This run uses the IHP SG13G2 PDK with a modified .lib file. The gates' delay, capacitance and power values were changed, so the results differ from those of the original IHP SG13G2. The other PDK files (.lef, .gds, wire RC) are unchanged.

## src/rtl/ehl_jtag_tap.sv

```systemverilog
// ehl_jtag_tap: IEEE 1149.1 TAP controller (FSM, IR, BYPASS/IDCODE DRs, TDO mux) sequencing the BSC chain.
// Latency: strobes decode the registered state; TDO updates on the falling tck edge. No backpressure (tck-paced).
// Optional 32-bit ID register and IDCODE reset instruction enabled by `define EHL_JTAG_IDCODE_EN.
module ehl_jtag_tap #(
  parameter int                  IR_WIDTH  = 4,
  parameter logic [IR_WIDTH-1:0] OP_EXTEST = IR_WIDTH'(0),
  parameter logic [IR_WIDTH-1:0] OP_SAMPLE = IR_WIDTH'(1),
  parameter logic [IR_WIDTH-1:0] OP_INTEST = IR_WIDTH'(2),
  parameter logic [IR_WIDTH-1:0] OP_IDCODE = IR_WIDTH'(3),
  parameter logic [31:0]         IDCODE    = 32'h1000_0001
) (
  input  logic tck,
  input  logic trst_n,
  input  logic tms,
  input  logic tdi,
  output logic tdo,
  output logic tdo_en,
  input  logic bsr_so,
  output logic capture_dr,
  output logic shift_dr,
  output logic update_dr,
  output logic extest,
  output logic intest
);

  typedef enum logic [3:0] {
    TLR, RTI, SEL_DR, CAP_DR, SH_DR, EX1_DR, PA_DR, EX2_DR, UPD_DR,
    SEL_IR, CAP_IR, SH_IR, EX1_IR, PA_IR, EX2_IR, UPD_IR
  } state_e;

`ifdef EHL_JTAG_IDCODE_EN
  localparam bit                  ID_EN  = 1'b1;
  localparam logic [IR_WIDTH-1:0] RST_OP = OP_IDCODE;
`else
  // Without the ID register the IDCODE opcode falls through to BYPASS.
  localparam bit                  ID_EN  = 1'b0;
  localparam logic [IR_WIDTH-1:0] RST_OP = '1;
`endif

  localparam logic [IR_WIDTH-1:0] IR_CAP = IR_WIDTH'(2'b01);

  state_e              state_q, state_d;
  logic [IR_WIDTH-1:0] ir_q, ir_d;
  logic [IR_WIDTH-1:0] ir_shift_q, ir_shift_d;
  logic                bypass_q, bypass_d;
  logic [31:0]         id_q, id_d;
  logic                tdo_q, tdo_d;
  logic                tdo_en_q, tdo_en_d;

  logic bsr_sel, id_sel, byp_sel;

  assign bsr_sel = (ir_q == OP_EXTEST) || (ir_q == OP_SAMPLE) || (ir_q == OP_INTEST);
  assign id_sel  = ID_EN && (ir_q == OP_IDCODE);
  assign byp_sel = !bsr_sel && !id_sel;

  always_comb begin
    state_d = state_q;
    case (state_q)
      TLR:    state_d = tms ? TLR    : RTI;
      RTI:    state_d = tms ? SEL_DR : RTI;
      SEL_DR: state_d = tms ? SEL_IR : CAP_DR;
      CAP_DR: state_d = tms ? EX1_DR : SH_DR;
      SH_DR:  state_d = tms ? EX1_DR : SH_DR;
      EX1_DR: state_d = tms ? UPD_DR : PA_DR;
      PA_DR:  state_d = tms ? EX2_DR : PA_DR;
      EX2_DR: state_d = tms ? UPD_DR : SH_DR;
      UPD_DR: state_d = tms ? SEL_DR : RTI;
      SEL_IR: state_d = tms ? TLR    : CAP_IR;
      CAP_IR: state_d = tms ? EX1_IR : SH_IR;
      SH_IR:  state_d = tms ? EX1_IR : SH_IR;
      EX1_IR: state_d = tms ? UPD_IR : PA_IR;
      PA_IR:  state_d = tms ? EX2_IR : PA_IR;
      EX2_IR: state_d = tms ? UPD_IR : SH_IR;
      UPD_IR: state_d = tms ? SEL_DR : RTI;
    endcase
  end

  // Instruction only moves in TLR/UPD_IR, so extest/intest hold through every DR state.
  always_comb begin
    ir_d       = ir_q;
    ir_shift_d = ir_shift_q;
    bypass_d   = bypass_q;
    id_d       = id_q;
    case (state_q)
      TLR:    ir_d       = RST_OP;
      CAP_IR: ir_shift_d = IR_CAP;
      SH_IR:  ir_shift_d = {tdi, ir_shift_q[IR_WIDTH-1:1]};
      UPD_IR: ir_d       = ir_shift_q;
      CAP_DR: begin
        if (byp_sel) bypass_d = 1'b0;
        if (id_sel)  id_d     = IDCODE | 32'h1;
      end
      SH_DR: begin
        if (byp_sel) bypass_d = tdi;
        if (id_sel)  id_d     = {tdi, id_q[31:1]};
      end
      default: ;
    endcase
  end

  always_ff @(posedge tck or negedge trst_n) begin
    if (!trst_n) begin
      state_q    <= TLR;
      ir_q       <= RST_OP;
      ir_shift_q <= '0;
      bypass_q   <= 1'b0;
      id_q       <= '0;
    end else begin
      state_q    <= state_d;
      ir_q       <= ir_d;
      ir_shift_q <= ir_shift_d;
      bypass_q   <= bypass_d;
      id_q       <= id_d;
    end
  end

  always_comb begin
    tdo_d    = tdo_q;
    tdo_en_d = 1'b0;
    if (state_q == SH_IR) begin
      tdo_d    = ir_shift_q[0];
      tdo_en_d = 1'b1;
    end else if (state_q == SH_DR) begin
      tdo_en_d = 1'b1;
      if (bsr_sel)     tdo_d = bsr_so;
      else if (id_sel) tdo_d = id_q[0];
      else             tdo_d = bypass_q;
    end
  end

  // Falling-edge launch gives the pin half a tck of setup before the host samples.
  always_ff @(negedge tck or negedge trst_n) begin
    if (!trst_n) begin
      tdo_q    <= 1'b0;
      tdo_en_q <= 1'b0;
    end else begin
      tdo_q    <= tdo_d;
      tdo_en_q <= tdo_en_d;
    end
  end

  assign tdo        = tdo_q;
  assign tdo_en     = tdo_en_q;
  assign capture_dr = bsr_sel && (state_q == CAP_DR);
  assign shift_dr   = bsr_sel && (state_q == SH_DR);
  assign update_dr  = bsr_sel && (state_q == UPD_DR);
  assign extest     = (ir_q == OP_EXTEST);
  assign intest     = (ir_q == OP_INTEST);

endmodule

```

## config.mk

```make
export PLATFORM = ihp-sg13g2
export DESIGN_NAME = ehl_jtag_tap
export DESIGN_NICKNAME = d
export VERILOG_FILES = /design/src/rtl/ehl_jtag_tap.sv
export SDC_FILE = /design/constraint.sdc
export NUM_CORES = 1
export LEC_CHECK = 0
export BUFFER_PORTS_ARGS = -buffer_cell sg13g2_buf_2
export CAP_MARGIN = 5
export CORE_AREA = 18 18 81 84
export DETAILED_ROUTE_END_ITERATION = 16
export DIE_AREA = 0 0 99 102
export LIB_FILES = /design/modified/sg13g2_stdcell_typ_1p20V_25C.lib
export SLEW_MARGIN = 15
export SYNTH_ARGS = -nofsm -noshare
export SYNTH_HDL_FRONTEND = slang
export SYNTH_SLANG_ARGS = --single-unit
```

## constraint.sdc

```tcl
create_clock -name tck -period 0.8 [get_ports tck]
set_input_delay 0.04 -clock tck [delete_from_list [all_inputs] [get_ports tck]]
set_output_delay 0.04 -clock tck [all_outputs]
set_load 0.005 [all_outputs]
```

## ihp-sg13g2_excerpts/config.mk

```make
# Some lines of ihp-sg13g2/config.mk
# The design's config.mk overrides what is set with ?=.
export DONT_USE_CELLS += \
sg13g2_lgcp_1 \
sg13g2_sighold \
sg13g2_slgcp_1 \
sg13g2_dfrbp_2
export CORE_MARGIN ?= 17.5
export PLACE_DENSITY ?= 0.65
export MIN_ROUTING_LAYER    ?= Metal2
export MAX_ROUTING_LAYER    ?= Metal5
```

## ihp-sg13g2_excerpts/tech.lef

```lef
# Some lines of ihp-sg13g2/lef/sg13g2_tech.lef
LAYER Metal1
  TYPE ROUTING ;
  DIRECTION HORIZONTAL ;
  PITCH 0.42 ;
  WIDTH 0.16 ;
END Metal1
LAYER Metal2
  TYPE ROUTING ;
  DIRECTION VERTICAL ;
  PITCH 0.48 ;
  WIDTH 0.20 ;
END Metal2
LAYER Metal3
  TYPE ROUTING ;
  DIRECTION HORIZONTAL ;
  PITCH 0.42 ;
  WIDTH 0.20 ;
END Metal3
LAYER Metal4
  TYPE ROUTING ;
  DIRECTION VERTICAL ;
  PITCH 0.48 ;
  WIDTH 0.20 ;
END Metal4
LAYER Metal5
  TYPE ROUTING ;
  DIRECTION HORIZONTAL ;
  PITCH 0.42 ;
  WIDTH 0.20 ;
END Metal5
# Some lines of ihp-sg13g2/lef/sg13g2_stdcell.lef
SITE CoreSite
  CLASS CORE ;
  SIZE 0.48 BY 3.78 ;
END CoreSite
```

## ihp-sg13g2_excerpts/setRC.tcl

```tcl
# Some lines of ihp-sg13g2/setRC.tcl
# kohm/um and pF/um, for estimates until the routed wires are extracted.
set_layer_rc -layer Metal2 -resistance 2.53519E-03 -capacitance 1.69121E-04
set_layer_rc -layer Metal3 -resistance 1.54329E-03 -capacitance 1.82832E-04
set_layer_rc -layer Metal4 -resistance 6.31424E-04 -capacitance 1.66454E-04
set_layer_rc -layer Metal5 -resistance 6.84051E-04 -capacitance 8.57431E-05
set_wire_rc -signal -resistance 2.07259E-03 -capacitance 1.73072E-04
set_wire_rc -clock -resistance 2.48603E-03 -capacitance 1.44812E-04
```

## ihp-sg13g2_excerpts/modified/cells.lib

```liberty
/* modified .lib: these are not the original PDK's values */
/* An excerpt, not the whole library; the values are the modified ones that the flow read. It holds,
   for a selection of cell families, the type with the most instances after synthesis of run 1. The
   tables are samples, cut to their first index points. Everything else is left out. */
/* /design/modified/sg13g2_stdcell_typ_1p20V_25C.lib (modified) */
library (sg13g2_stdcell_typ_1p20V_25C) {
  delay_model : table_lookup;
  capacitive_load_unit (1,pf);
  leakage_power_unit : "1pW";
  time_unit : "1ns";
  voltage_unit : "1V";
  nom_voltage : 1.2;
  power_lut_template (POWER_7x7ds1) {
    variable_1 : input_transition_time;
    variable_2 : total_output_net_capacitance;
  }
  lu_table_template (TIMING_DELAY_7x7ds1) {
    variable_1 : input_net_transition;
    variable_2 : total_output_net_capacitance;
  }
  power_lut_template (passive_POWER_7x1ds1) {
    variable_1 : input_transition_time;
  }
  cell (sg13g2_a221oi_1) {
    area : 14.5152;
    cell_leakage_power : 322.026;
    pin (Y) {
      direction : "output";
      function : "!((A1*A2)+(B1*B2)+C1)";
      timing () {
        related_pin : "A1";
        timing_sense : negative_unate;
        timing_type : combinational;
        cell_rise (TIMING_DELAY_7x7ds1) {
          index_1 ("0.0186, 0.0966, 0.174");
          index_2 ("0.001, 0.0234, 0.039");
          values ( \
            "0.0993147, 0.285836, 0.413777", \
            "0.125677, 0.314154, 0.442413", \
            "0.143974, 0.3355, 0.464032" \
          );
        }
      }
      internal_power () {
        related_pin : "C1";
        rise_power (POWER_7x7ds1) {
          index_1 ("0.0186, 0.0966, 0.174");
          index_2 ("0.001, 0.0234");
          values ( \
            "0.00584287, 0.00633276", \
            "0.00561823, 0.00595808", \
            "0.00582925, 0.00596584" \
          );
        }
      }
    }
    pin (A1) {
      direction : "input";
      capacitance : 0.00219525;
    }
    pin (A2) {
      direction : "input";
      capacitance : 0.00222183;
    }
    pin (B1) {
      direction : "input";
      capacitance : 0.00216415;
    }
    pin (B2) {
      direction : "input";
      capacitance : 0.00223524;
    }
    pin (C1) {
      direction : "input";
      capacitance : 0.00211337;
    }
  }
  cell (sg13g2_and2_1) {
    area : 9.072;
    cell_leakage_power : 251.826;
    pin (X) {
      direction : "output";
      function : "(A*B)";
      timing () {
        related_pin : "A";
        timing_sense : positive_unate;
        timing_type : combinational;
        cell_rise (TIMING_DELAY_7x7ds1) {
          index_1 ("0.0186, 0.0966, 0.174");
          index_2 ("0.001, 0.0234");
          values ( \
            "0.0563529, 0.11482", \
            "0.0837141, 0.143008", \
            "0.101669, 0.161666" \
          );
        }
      }
    }
    pin (A) {
      direction : "input";
      capacitance : 0.00244086;
    }
    pin (B) {
      direction : "input";
      capacitance : 0.00243468;
    }
  }
  cell (sg13g2_buf_8) {
    area : 23.5872;
    cell_leakage_power : 1607.04;
    pin (X) {
      direction : "output";
      function : "A";
      timing () {
        related_pin : "A";
        timing_sense : positive_unate;
        timing_type : combinational;
        cell_rise (TIMING_DELAY_7x7ds1) {
          index_1 ("0.0186, 0.0966, 0.174");
          index_2 ("0.001, 0.1872, 0.312");
          values ( \
            "0.0419028, 0.0965332, 0.129434", \
            "0.0702589, 0.125771, 0.15856", \
            "0.088707, 0.145692, 0.17841" \
          );
        }
      }
    }
    pin (A) {
      direction : "input";
      capacitance : 0.00676697;
    }
  }
  cell (sg13g2_dfrbpq_1) {
    area : 48.9888;
    cell_leakage_power : 1066.98;
    pin (Q) {
      direction : "output";
      function : "IQ";
      timing () {
        related_pin : "CLK";
        timing_sense : non_unate;
        timing_type : rising_edge;
        cell_rise (TIMING_DELAY_7x7ds1) {
          index_1 ("0.0186, 0.0966, 0.174");
          index_2 ("0.001, 0.0234, 0.039");
          values ( \
            "0.0875347, 0.124071, 0.148328", \
            "0.108574, 0.145433, 0.169755", \
            "0.122949, 0.15974, 0.184056" \
          );
        }
      }
    }
    pin (CLK) {
      direction : "input";
      capacitance : 0.00232653;
      internal_power () {
        rise_power (passive_POWER_7x1ds1) {
          index_1 ("0.0186, 0.0966, 0.174");
          values ( \
            "0.0154655, 0.0149247, 0.0149617" \
          );
        }
      }
    }
    pin (D) {
      direction : "input";
      capacitance : 0.00119248;
    }
    pin (RESET_B) {
      direction : "input";
      capacitance : 0.00427279;
    }
    ff (IQ,IQN) {
      clear : "RESET_B'";
      clocked_on : "CLK";
      next_state : "D";
    }
  }
  cell (sg13g2_inv_1) {
    area : 5.4432;
    cell_leakage_power : 145.537;
    pin (Y) {
      direction : "output";
      function : "!(A)";
      timing () {
        related_pin : "A";
        timing_sense : negative_unate;
        timing_type : combinational;
        cell_rise (TIMING_DELAY_7x7ds1) {
          index_1 ("0.0186, 0.0966");
          index_2 ("0.001, 0.0234, 0.039");
          values ( \
            "0.0193308, 0.0798031, 0.120449", \
            "0.0374434, 0.119736, 0.162001" \
          );
        }
      }
    }
    pin (A) {
      direction : "input";
      capacitance : 0.00295347;
    }
  }
  cell (sg13g2_mux2_2) {
    area : 19.9584;
    cell_leakage_power : 535.075;
    pin (X) {
      direction : "output";
      function : "(!S*A0)+(S*A1)";
      timing () {
        related_pin : "A0";
        timing_sense : positive_unate;
        timing_type : combinational;
        cell_rise (TIMING_DELAY_7x7ds1) {
          index_1 ("0.0186, 0.0966, 0.174");
          index_2 ("0.001, 0.0468, 0.078");
          values ( \
            "0.0720091, 0.13421, 0.169579", \
            "0.102151, 0.16471, 0.200021", \
            "0.124049, 0.187921, 0.223221" \
          );
        }
      }
    }
    pin (A0) {
      direction : "input";
      capacitance : 0.00188501;
    }
    pin (A1) {
      direction : "input";
      capacitance : 0.00195518;
    }
    pin (S) {
      direction : "input";
      capacitance : 0.00342868;
    }
  }
  cell (sg13g2_nand2_1) {
    area : 7.2576;
    cell_leakage_power : 138.93;
    pin (Y) {
      direction : "output";
      function : "!(A*B)";
      timing () {
        related_pin : "A";
        timing_sense : negative_unate;
        timing_type : combinational;
        cell_rise (TIMING_DELAY_7x7ds1) {
          index_1 ("0.0186, 0.0966, 0.174");
          index_2 ("0.001, 0.0234");
          values ( \
            "0.0165841, 0.063408", \
            "0.0319051, 0.0945445", \
            "0.0395509, 0.119215" \
          );
        }
      }
    }
    pin (A) {
      direction : "input";
      capacitance : 0.00199129;
    }
    pin (B) {
      direction : "input";
      capacitance : 0.0020549;
    }
  }
  cell (sg13g2_nor2_1) {
    area : 7.2576;
    cell_leakage_power : 155.896;
    pin (Y) {
      direction : "output";
      function : "!(A+B)";
      timing () {
        related_pin : "A";
        timing_sense : negative_unate;
        timing_type : combinational;
        cell_rise (TIMING_DELAY_7x7ds1) {
          index_1 ("0.0186, 0.0966, 0.174");
          index_2 ("0.001, 0.0234");
          values ( \
            "0.0369142, 0.152167", \
            "0.0577373, 0.179555", \
            "0.0690518, 0.203452" \
          );
        }
      }
    }
    pin (A) {
      direction : "input";
      capacitance : 0.00307109;
    }
    pin (B) {
      direction : "input";
      capacitance : 0.00294825;
    }
  }
  cell (sg13g2_o21ai_1) {
    area : 9.072;
    cell_leakage_power : 346.994;
    pin (Y) {
      direction : "output";
      function : "!((A1+A2)*B1)";
      timing () {
        related_pin : "A1";
        timing_sense : negative_unate;
        timing_type : combinational;
        cell_rise (TIMING_DELAY_7x7ds1) {
          index_1 ("0.0186, 0.0966, 0.174");
          index_2 ("0.001, 0.0234, 0.039");
          values ( \
            "0.035426, 0.118522, 0.175422", \
            "0.0505346, 0.135697, 0.192746", \
            "0.0603585, 0.150395, 0.207653" \
          );
        }
      }
      internal_power () {
        related_pin : "B1";
        rise_power (POWER_7x7ds1) {
          index_1 ("0.0186, 0.0966");
          index_2 ("0.001, 0.0234");
          values ( \
            "0.00176066, 0.00229458", \
            "0.00160122, 0.0020492" \
          );
        }
      }
    }
    pin (A1) {
      direction : "input";
      capacitance : 0.00310183;
    }
    pin (A2) {
      direction : "input";
      capacitance : 0.00307335;
    }
    pin (B1) {
      direction : "input";
      capacitance : 0.00295286;
    }
  }
  cell (sg13g2_or3_1) {
    area : 12.7008;
    cell_leakage_power : 237.75;
    pin (X) {
      direction : "output";
      function : "(A+B+C)";
      timing () {
        related_pin : "A";
        timing_sense : positive_unate;
        timing_type : combinational;
        cell_rise (TIMING_DELAY_7x7ds1) {
          index_1 ("0.0186, 0.0966");
          index_2 ("0.001, 0.0234, 0.039");
          values ( \
            "0.0522907, 0.10708, 0.142485", \
            "0.085408, 0.140516, 0.175889" \
          );
        }
      }
    }
    pin (A) {
      direction : "input";
      capacitance : 0.00189379;
    }
    pin (B) {
      direction : "input";
      capacitance : 0.00184517;
    }
    pin (C) {
      direction : "input";
      capacitance : 0.00175425;
    }
  }
  cell (sg13g2_xor2_1) {
    area : 14.5152;
    cell_leakage_power : 360.393;
    pin (X) {
      direction : "output";
      function : "(A^B)";
      timing () {
        related_pin : "A";
        timing_sense : non_unate;
        timing_type : combinational;
        cell_rise (TIMING_DELAY_7x7ds1) {
          index_1 ("0.0186, 0.0966");
          index_2 ("0.001, 0.0234, 0.039");
          values ( \
            "0.0552026, 0.179227, 0.264171", \
            "0.0820992, 0.210341, 0.295561" \
          );
        }
      }
    }
    pin (A) {
      direction : "input";
      capacitance : 0.00482603;
    }
    pin (B) {
      direction : "input";
      capacitance : 0.00431391;
    }
  }
}
```

Results with the modified .lib:
# Word-level counts from Yosys, hierarchy flattened
# Cells that the tools add are included.
# word_totals
latchBits	0
in_bits	5
romBits	0
mem_bits_rw	0
elab_cells	63
mem_count	0
reg_bits	15
# op_classes
magnitude_cmp	0
div	0
n_shift	0
bitwise	0
n_reduce_logical	15
n_addsub	0
eq_ne	19
n_mux	23
n_mul	0
# op_table
cell	n
case mux 4 bit (12 select lines)	1
equality test 4 bit, second input constant	8
equality test 4 x 3 -> 1 bit, second input constant	4
2-to-1 mux 4 bit	4
case mux 4 bit (2 select lines)	2
equality test 4 x 2 -> 1 bit, second input constant	3
2-to-1 mux 1 bit	10
equality test 4 x 1 -> 1 bit, second input constant	2
zero test 4 bit	2
nonzero test 2 bit	4
2-to-1 mux 2 bit	3
2-to-1 mux 3 bit	2
!= test 2 bit, second input constant	2
OR reduction 2 bit	2
logical AND 1 bit	3
AND reduction 3 bit	1
OR reduction 3 bit	1
logical OR 1 bit	2
case mux 1 bit (2 select lines)	1

# Longest topological paths before layout
# Gate-level depths: netlist of run 1.
# depth
word_depth	6
ltp_mapped	5
ltp_nobuf	4

# Cells and area after synthesis of run 1, for the excerpt's cell types
# synth_cell_usage
cell	n	area_um2
dfrbpq_1	15	734.8
nand2_1	12	87.1
o21ai_1	11	99.8
inv_1	11	59.9
a221oi_1	8	116.1
nor2_1	6	43.5
buf_8	3	70.8
or3_1	2	25.4
and2_1	2	18.1
mux2_2	1	20.0
xor2_1	1	14.5
other types (19)	32	366.5
total	104	1656.5

Results with the modified .lib:
==> results.ini, run 1 <==
[outcome]
run_status=finished, violations left
violated_checks=negative setup slack

[worst_setup_path]
crit_path_cell_trace=nand3b_1 -> nor3_1 -> a221oi_1 -> a21o_1
timing.critical_path.to=tdo
worst-setup-path-type=reg -> reg
critical_path.max_fanout=4
worst-r2r-cell-count=4
critical_path.reg2reg.endpoint=tdo
delay_of_the_slowest_critical_path_stage_ns=0.11
r2r_start=state_q[2]
slowest_stage=sg13g2_a21o_1
worst_setup_path_start_kind=register
critical_path.startpoint=state_q[2]
regToRegSetupSlack_ns=-0.08
crit_path_end_kind=register
critical_path_arrival_ns=0.56
worstPathRequired_ns=0.49

[pwr]
net_switching_power_mw=0.866
switching_share_pct=22.9
seq_power_share_pct=56.5
pwr-share-clk_pct=9.6
intPower_mw=2.92
vdd_ir_drop_max_mv=18.8
totalPowerFinal_mw=3.78
power.density_cell_area_mw_per_mm2=1950
total_leakage_power_nw=207
comb_power_share_pct=33.9

[route]
wl_per_cell_um=20.1
totalWireLength_um=2980
vias_per_cell=5.81
drt-initial-drc-count=65
detail_route.drc_violations=0
routed-via-count=860
drt_pre_antenna_iters=4
detail-route-antenna-nets=0

[die]
dieHeight_um=102
floorplan.rows=17
die_area_sq_mm=0.0101
top_level_ports=12
floorplan.die.width_um=99
placeable_core_area_sq_mm=0.00401
initial_core_util_pct=41.3
num_tap_cells=0

[yosys]
ys_ff_latch=15
cell_variety_after_synth=30
yosys_warnings=1
post_synthesis_sequential_area_ratio_pct=44.4
netlist.top_cell.by_area=sg13g2_dfrbpq_1
synthesis.instances=104
most_common_cell_in_the_synthesized_netlist=sg13g2_dfrbpq_1
yosys_most_used_dff=sg13g2_dfrbpq_1
post_synth_instance_area_sq_mm=0.00166
yosys-top-cells-count=15 x sg13g2_dfrbpq_1, 12 x sg13g2_nand2_1, 11 x sg13g2_inv_1, 11 x sg13g2_o21ai_1, 8 x sg13g2_a221oi_1
synth_top_cell_area_share_pct=44.4
synthesized_netlist_net_count=109
postSynthAreaPerCell_sq_um=15.9
synth_top_cells_by_area=sg13g2_dfrbpq_1 44%, sg13g2_a221oi_1 7.0%, sg13g2_o21ai_1 6.0%, sg13g2_nand2_1 5.3%, sg13g2_buf_8 4.3%

[clock_tree]
htree_num_levels=2
clkSinkCount=15
clock_tree.root_cell=sg13g2_buf_2
cts.clk_slew.worst_paths_ns=0.04
cts_tree=built
worstSkewPairLatency_ns=0.15
tritoncts.num_buffers=5
clock_tree.buffer_depth=2

[cells_and_area]
layout.nets=152
final_design_area_no_fill_sq_mm=0.00194
final_layout_size_suffix_gt1_share_pct=19.6
final_antenna_diode_count=0
final_core_util_pct=48.5
area_growth_syn_to_layout_pct=17.3

[place]
hpwlAfterDp_um=2380
io_buffer_count=11
placed_cell_area_sq_mm=0.00182
gpl_wtd_cong=0.460

[global_route]
globalRoutemetal2Util_pct=11.5
layer_carrying_the_most_global_route_usage=Metal2
first_global_vias=845
antenna_found_initial=0
wire_length_of_the_first_global_routing_pass_um=4940
gr-usage-metal4_pct=0
grt_max_degree=9
overflow=0
groute.usage.overall_pct=4.52
metal3_capacity_usage_during_global_routing_pct=6.99

[sta]
max_slew_margin_pct=94.5
setup-violations-final=2
final_critical_path_setup_slack_ns=-0.0783
drv_fanout=0
holdWs_ns=0.0314
rsz0062_at_grt=yes
number_of_pins_with_negative_max_slew_slack_in_the_final_report=0
worstMarginPinSlew_ns=0.139
timing.clock.skew_ns=0.0276
hold_viol=0

[job]
cap_violations=0

[min_path]
min_path_type=in -> reg

==> what timing repair did <==
action	CTS	global route
hold buffers	0	0
setup endpoints to repair	3	4
setup buffers	2	1
endpoints found under the hold margin	0	0
gates resized for setup	3	4
pin swaps	2	2
==> layout make-up <==
cell class	count	area (sq um)
clock buffer	8	67.1
fill	257	2070
sequential	15	737
timing repair buffer	41	332
inverter	11	61.7
multi-input combinational	71	735
clock inverter	2	10.9
==> power groups by stage <==
| stage | clock network (mW) | registers, mW | logic [mW] |
|---|---|---|---|
| 4_1_cts | 0.373 | 2.14 | 1.24 |
| 5_1_grt | 0.416 | 2.16 | 1.43 |
| 3_5_place_dp | 0.0143 | 2.15 | 1.19 |
| 6_report | 0.364 | 2.14 | 1.28 |
| 3_3_place_gp | 0.0143 | 2.15 | 1.16 |
| 2_1_floorplan | 0.0143 | 2.17 | 0.996 |
==> metal layers <==
metal | routed length [um] | up-vias
Metal5 | 0 | -
Metal1 | - | 459
Metal2 | 1570 | 379
Metal4 | 68 | 0
Metal3 | 1340 | 22
==> cell families (layout without fill, tap and decap cells) <==
| family | count (synthesis) | in the layout | share of synthesized area (%) |
|---|---|---|---|
| multiplexers | 2 | 2 | 2.30 |
| AND/OR/NAND/NOR | 38 | 38 | 20.3 |
| AO/OA/AOI/OAI | 30 | 30 | 19.8 |
| XOR/XNOR | 1 | 1 | 0.876 |
| buffers and inverters | 18 | 62 | 12.4 |
| flip-flops | 15 | 15 | 44.4 |
==> flip-flops by register name, summed over array words and instances (netlist names) <==
register / cells
tdo_en: 1
state_q: 4
ir_shift_q: 4
ir_q: 4
tdo: 1
bypass_q: 1
==> cells in the final DEF, fill, tap and decap left out, types with 2 or more instances in the layout <==
master	n
sg13g2_buf_1	28
sg13g2_buf_2	20
sg13g2_dfrbpq_1	14
sg13g2_inv_1	12
sg13g2_nand2_1	12
sg13g2_o21ai_1	11
sg13g2_a221oi_1	8
sg13g2_a21oi_1	7
sg13g2_nor2_1	6
sg13g2_nor3_1	3
sg13g2_a21o_1	3
sg13g2_or3_1	2
sg13g2_and2_1	2
sg13g2_nor2b_1	2
sg13g2_nand3_1	2
==> critical path, delay by kind of cell, from the launching register on <==
family | cells | cell delay (ns)
DFF | 1 | 0.10
and+or+nand+nor | 2 | 0.18
AOI/OAI and AO/OA | 2 | 0.16
==> metrics by stage <==
stage | cells | setup TNS, ns | worst slack (ns)
2_1_floorplan | 104 | -0.119 | -0.0950
3_3_place_gp | 136 | -0.123 | -0.0842
3_5_place_dp | 136 | -0.143 | -0.0979
4_1_cts | 147 | -0.104 | -0.0716
5_1_grt | 148 | -0.209 | -0.153
6_report | 148 | -0.117 | -0.0783
==> worst min-delay path by stage <==
| stage | start | end | slack (ns) | cells after the start |
|---|---|---|---|---|
| finish | tdi | ir_shift_q[3] | 0.03 | 3 |
| global route | tdi | bypass_q | 0.03 | 3 |
| CTS | tdi | ir_shift_q[3] | 0.03 | 3 |
| detailed placement | ir_shift_q[2] | ir_shift_q[2] | 0.15 | 2 |
| global placement | ir_shift_q[3] | ir_shift_q[3] | 0.15 | 2 |
| floorplan | trst_n | bypass_q | 0.09 | 0 |
No activity file was read; power rests on OpenSTA's default activity.
==> inputs of run 2 (changes only) <==
BUFFER_PORTS_ARGS = default   (was -buffer_cell sg13g2_buf_2)
DONT_BUFFER_PORTS = 1   (was default)
Results with the modified .lib:
==> run 2 against run 1 <==
The run still ends with negative setup slack unresolved. Register-to-register slack hardly changed. Combinational power is 9% lower. Via count is 2.9% lower. Critical endpoint unchanged. Largest cell class unchanged. Largest power group unchanged. Highest routed layer unchanged.
==> results.ini, run 2 (synthesized netlist as in run 1, its figures left out) <==
[cells_and_area]
mostFrequentLayoutCells=27 x sg13g2_buf_1, 14 x sg13g2_dfrbpq_1, 12 x sg13g2_inv_1, 12 x sg13g2_nand2_1, 11 x sg13g2_o21ai_1
layout.nets=139
final_antenna_diode_count=0
final_layout_size_suffix_gt1_share_pct=9.63
area_growth_syn_to_layout_pct=10.1
final_cells=135
reg.largest.list=ir_q: 4 flops, ir_shift_q: 4 flops, state_q: 4 flops
layout_commonest_cell=sg13g2_buf_1

[pwr]
vdd_ir_drop_max_mv=16.4
pwr-share-clk_pct=10.9
net_switching_power_mw=0.839
intPower_mw=2.87
total_leakage_power_nw=216
switching_share_pct=22.6
power.density_cell_area_mw_per_mm2=2030
comb_power_share_pct=31.2
seq_power_share_pct=57.9

[worst_setup_path]
worst_setup_path_start_kind=register
worst-setup-path-type=reg -> reg
critical_path.reg2reg.endpoint=tdo
critical_path.max_fanout=3
crit_path_cell_trace=nand3b_1 -> nor3_1 -> a221oi_1 -> a21o_1
worstPathRequired_ns=0.49
crit_path_end_kind=register
slowest_stage=sg13g2_a21o_1
regToRegSetupSlack_ns=-0.09
worst-r2r-cell-count=4
critical_path_arrival_ns=0.58
delay_of_the_slowest_critical_path_stage_ns=0.11
r2r_start=state_q[2]

[route]
metal3RoutedLength_um=1300
detail-route-antenna-nets=0
routed-via-count=835
detail_route.drc_violations=0
dr_wl_metal4_um=76
wl_per_cell_um=22.2
totalWireLength_um=3000
vias_per_cell=6.19
drt_pre_antenna_iters=4
drt-initial-drc-count=62
sum_of_routed_wire_segments_on_metal2_um=1620

[sta]
hold_viol=0
rsz0062_at_grt=yes
worstMarginPinSlew_ns=0.173
max_slew_margin_pct=93.1
drv_fanout=0
setup-violations-final=1
final_critical_path_setup_slack_ns=-0.0920
number_of_pins_with_negative_max_slew_slack_in_the_final_report=0
timing.clock.skew_ns=0.0297

[clock_tree]
clock_tree.buffer_depth=2
htree_num_levels=2
cts_tree=built
clock_tree.root_cell=sg13g2_buf_2
clkSinkCount=15
tritoncts.num_buffers=5
cts.clk_slew.worst_paths_ns=0.04
cts_repair_resize_count=0
worstSkewPairLatency_ns=0.15

[global_route]
first_global_vias=825
wire_length_of_the_first_global_routing_pass_um=5050
groute.usage.overall_pct=4.57
overflow=0
grt_max_degree=14
antenna_found_initial=0

[die]
die_area_sq_mm=0.0101
top_level_ports=12
floorplan.die.width_um=99
floorplan.rows=17
num_tap_cells=0
placeable_core_area_sq_mm=0.00401
dieHeight_um=102
initial_core_util_pct=41.3

[place]
dp_slack_ns=-0.118
io_buffer_count=0
hpwlAfterDp_um=2260
placedCellCount=121
gpl_wtd_cong=0.461

[outcome]
run_status=finished, violations left
violated_checks=negative setup slack

[min_path]
hold_path_startpoint=tms
worstHoldPathCells=2
end_of_the_worst_hold_path=state_q[3]
min_path_type=in -> reg

[job]
cap_violations=0

[run 2: through the flow]
step                      hold WS, ns  utilization [%]  cell area [sq um]  TNS, ns  power, mW
after floorplan                0.0943                -               1660   -0.119       3.18
after global placement         0.0997             42.1               1690  -0.0921       3.25
after detailed placement        0.100             42.1               1690   -0.118       3.30
after CTS                     0.00284             45.1               1810  -0.0778       3.70
after global routing          0.00206             45.5               1820   -0.131       3.93
final                         0.00223             45.5               1820  -0.0920       3.70
[run 2: timing repair]
item,CTS,global route
hold buffers,2,0
pin swaps,0,0
endpoints found under the hold margin,15,0
setup buffers,1,0
setup endpoints to repair,1,2
[run 2: final cells by class]
| type | count | area, sq um |
|---|---|---|
| multi-input cells | 71 | 717 |
| fillers | 255 | 2190 |
| clock buffers | 8 | 74.4 |
| repair buffers | 28 | 223 |
| flip-flops and latches | 15 | 737 |
| clock inverters | 2 | 10.9 |
| inverters | 11 | 61.7 |
[run 2: power by group through the flow]
stage	Combinational, mW	Sequential, mW	Clock, mW
2_1_floorplan	0.996	2.17	0.0143
3_3_place_gp	1.09	2.15	0.0143
3_5_place_dp	1.12	2.16	0.0143
4_1_cts	1.14	2.15	0.407
5_1_grt	1.31	2.17	0.445
6_report	1.16	2.15	0.403
[run 2: worst max-delay path, delay by kind of cell, from the launching register on]
kind,cells,cell delay [ns]
AO/OA/AOI/OAI,2,0.16
flip-flops,1,0.10
AND/OR/NAND/NOR,2,0.19
[run 2: worst max path at each step]
| stage | end | cells past startpoint | from | slack (ns) |
|---|---|---|---|---|
| after global placement | tdo | 4 | state_q[2] | -0.09 |
| after CTS | tdo | 4 | state_q[2] | -0.08 |
| after floorplan | tdo | 4 | state_q[1] | -0.09 |
| final | tdo | 4 | state_q[2] | -0.09 |
| after detailed placement | tdo | 4 | state_q[2] | -0.12 |
| after global routing | tdo | 4 | state_q[2] | -0.12 |
[run 2: routing by layer]
| metal | GRT usage, % | part of all wire, % | up-vias |
|---|---|---|---|
| Metal2 | 11.3 | 54 | 381 |
| Metal3 | 7.32 | 43 | 20 |
| Metal1 | - | - | 434 |
| Metal5 | 0 | 0 | - |
| Metal4 | 0 | 2.5 | 0 |
==> inputs of run 3 (changes only) <==
CELL_PAD_IN_SITES_DETAIL_PLACEMENT = 1   (was default)
CELL_PAD_IN_SITES_GLOBAL_PLACEMENT = 1   (was default)
PLACE_DENSITY_LB_ADDON = 0.1   (was default)
Results with the modified .lib:
==> run 3 against run 2 <==
The run still ends with negative setup slack unresolved. Utilization grew 0.95 points. First-iteration DRC count grew 6.5%. Clock power is essentially flat. Final cell count grew 1.5%. Sequential share of layout area shrank 0.83 points. Worst hold slack gained 0.0041 ns. Register-to-register slack gained 0.02 ns. Setup slack gained 0.016 ns.
==> results.ini, run 3 (synthesized netlist as in run 1, its figures left out) <==
[outcome]
run_status=finished, violations left
violated_checks=negative setup slack

[route]
totalWireLength_um=3470
sum_of_routed_wire_segments_on_metal2_um=2170
drt-initial-drc-count=66
routed-via-count=812
wl_per_cell_um=25.3
detail_route.drc_violations=0
detail-route-antenna-nets=0
dr_wl_metal4_um=41
metal3RoutedLength_um=1260
drt_pre_antenna_iters=4
vias_per_cell=5.93

[clock_tree]
clkSinkCount=15
cts_tree=built
clock_tree.buffer_depth=2
cts.clk_slew.worst_paths_ns=0.03
htree_num_levels=2
clock_tree.root_cell=sg13g2_buf_2
worstSkewPairLatency_ns=0.16
tritoncts.num_buffers=5

[die]
floorplan.die.width_um=99
num_tap_cells=0
floorplan.rows=17
top_level_ports=12
die_area_sq_mm=0.0101
dieHeight_um=102
initial_core_util_pct=41.3
placeable_core_area_sq_mm=0.00401

[sta]
timing.clock.skew_ns=0.0320
worstMarginPinSlew_ns=0.167
number_of_pins_with_negative_max_slew_slack_in_the_final_report=0
final_critical_path_setup_slack_ns=-0.0759
drv_fanout=0
max_slew_margin_pct=93.3
setup-violations-final=2
rsz0062_at_grt=yes
hold_viol=0

[cells_and_area]
final_antenna_diode_count=0
layout.filler_cells=296
final_layout_size_suffix_gt1_share_pct=12.4
layout_commonest_cell=sg13g2_buf_1
area_growth_syn_to_layout_pct=12.4
layout.nets=141
mostFrequentLayoutCells=28 x sg13g2_buf_1, 14 x sg13g2_dfrbpq_1, 12 x sg13g2_inv_1, 12 x sg13g2_nand2_1, 11 x sg13g2_o21ai_1
reg.largest.list=ir_q: 4 flops, ir_shift_q: 4 flops, state_q: 4 flops

[pwr]
switching_share_pct=24.0
comb_power_share_pct=32.6
vdd_ir_drop_max_mv=9.62
intPower_mw=2.89
pwr-share-clk_pct=10.6
power.density_cell_area_mw_per_mm2=2040
total_leakage_power_nw=196
net_switching_power_mw=0.914
totalPowerFinal_mw=3.80
seq_power_share_pct=56.8

[worst_setup_path]
regToRegSetupSlack_ns=-0.08
worst-setup-path-type=reg -> reg
worst_setup_path_start_kind=register
crit_path_end_kind=register
critical_path.max_fanout=3
slowest_stage=sg13g2_nand3b_1
delay_of_the_slowest_critical_path_stage_ns=0.11
worstPathRequired_ns=0.49
r2r_start=state_q[2]
crit_path_cell_trace=nand3b_1 -> nor3_1 -> a221oi_1 -> a21o_1
critical_path.reg2reg.endpoint=tdo
worst-r2r-cell-count=4
critical_path_arrival_ns=0.57

[global_route]
first_global_vias=833
antenna_found_initial=0
groute.usage.overall_pct=5.25
wire_length_of_the_first_global_routing_pass_um=5450
grt_max_degree=14
overflow=0

[place]
io_buffer_count=0
gpl_wtd_cong=0.456
hpwlAfterDp_um=2630
dp_slack_ns=-0.0980

[min_path]
hold_path_startpoint=tms
end_of_the_worst_hold_path=state_q[3]
worstHoldPathCells=2
min_path_type=in -> reg

[job]
cap_violations=0

## run 3: area by class of cell
class                   instances  area, sq um  area share, %
inverters                      11         61.7           3.31
repair buffers                 30          240           12.9
multi-input cells              71          738           39.7
clock buffers                   8         74.4           4.00
clock inverters                 2         10.9          0.585
flip-flops and latches         15          737           39.6
## run 3: worst max path at each step
stage	slack [ns]	endpoint	start
detailed placement	-0.1	tdo	state_q[2]
CTS	-0.07	tdo	state_q[2]
finish	-0.08	tdo	state_q[2]
global route	-0.11	tdo	state_q[2]
global placement	-0.11	tdo	state_q[2]
floorplan	-0.09	tdo	state_q[1]
## run 3: per-layer routing
metal   up-vias  share of wire, %  track usage, %
Metal5        -                 0               0
Metal1      440                 -               -
Metal3        8                36            6.87
Metal4        0               1.2               0
Metal2      364                63            15.0
## run 3: per-stage QoR
step / instance area [sq um] / util, % / cells / hold slack, ns / setup TNS, ns
after floorplan: 1660 / - / 104 / 0.0943 / -0.119
after global placement: 1710 / 42.5 / 123 / 0.0983 / -0.153
after detailed placement: 1710 / 42.5 / 123 / 0.0991 / -0.143
after CTS: 1830 / 45.5 / 135 / 0.00661 / -0.0989
after global routing: 1860 / 46.4 / 137 / 0.00446 / -0.174
final: 1860 / 46.4 / 137 / 0.00632 / -0.109
## run 3: critical path: cells and delay by family (launching register included)
kind / cells / cell delay, ns
DFF: 1 / 0.10
AOI/OAI and AO/OA: 2 / 0.16
and+or+nand+nor: 2 / 0.19
## run 3: repair_timing
item	4_1_cts	5_1_grt
hold buffers	2	0
gates cloned	0	0
setup buffers	2	0
gates resized for setup	0	3
pin swaps	1	0
hold endpoints to repair	15	0
endpoints found under the setup margin	2	4
## run 3: power by group through the flow
stage               clock network, mW  registers, mW  logic, mW
floorplan                      0.0143           2.17      0.996
global placement               0.0143           2.18       1.16
detailed placement             0.0143           2.19       1.18
CTS                             0.405           2.17       1.21
global route                    0.453           2.19       1.39
finish                          0.403           2.16       1.24
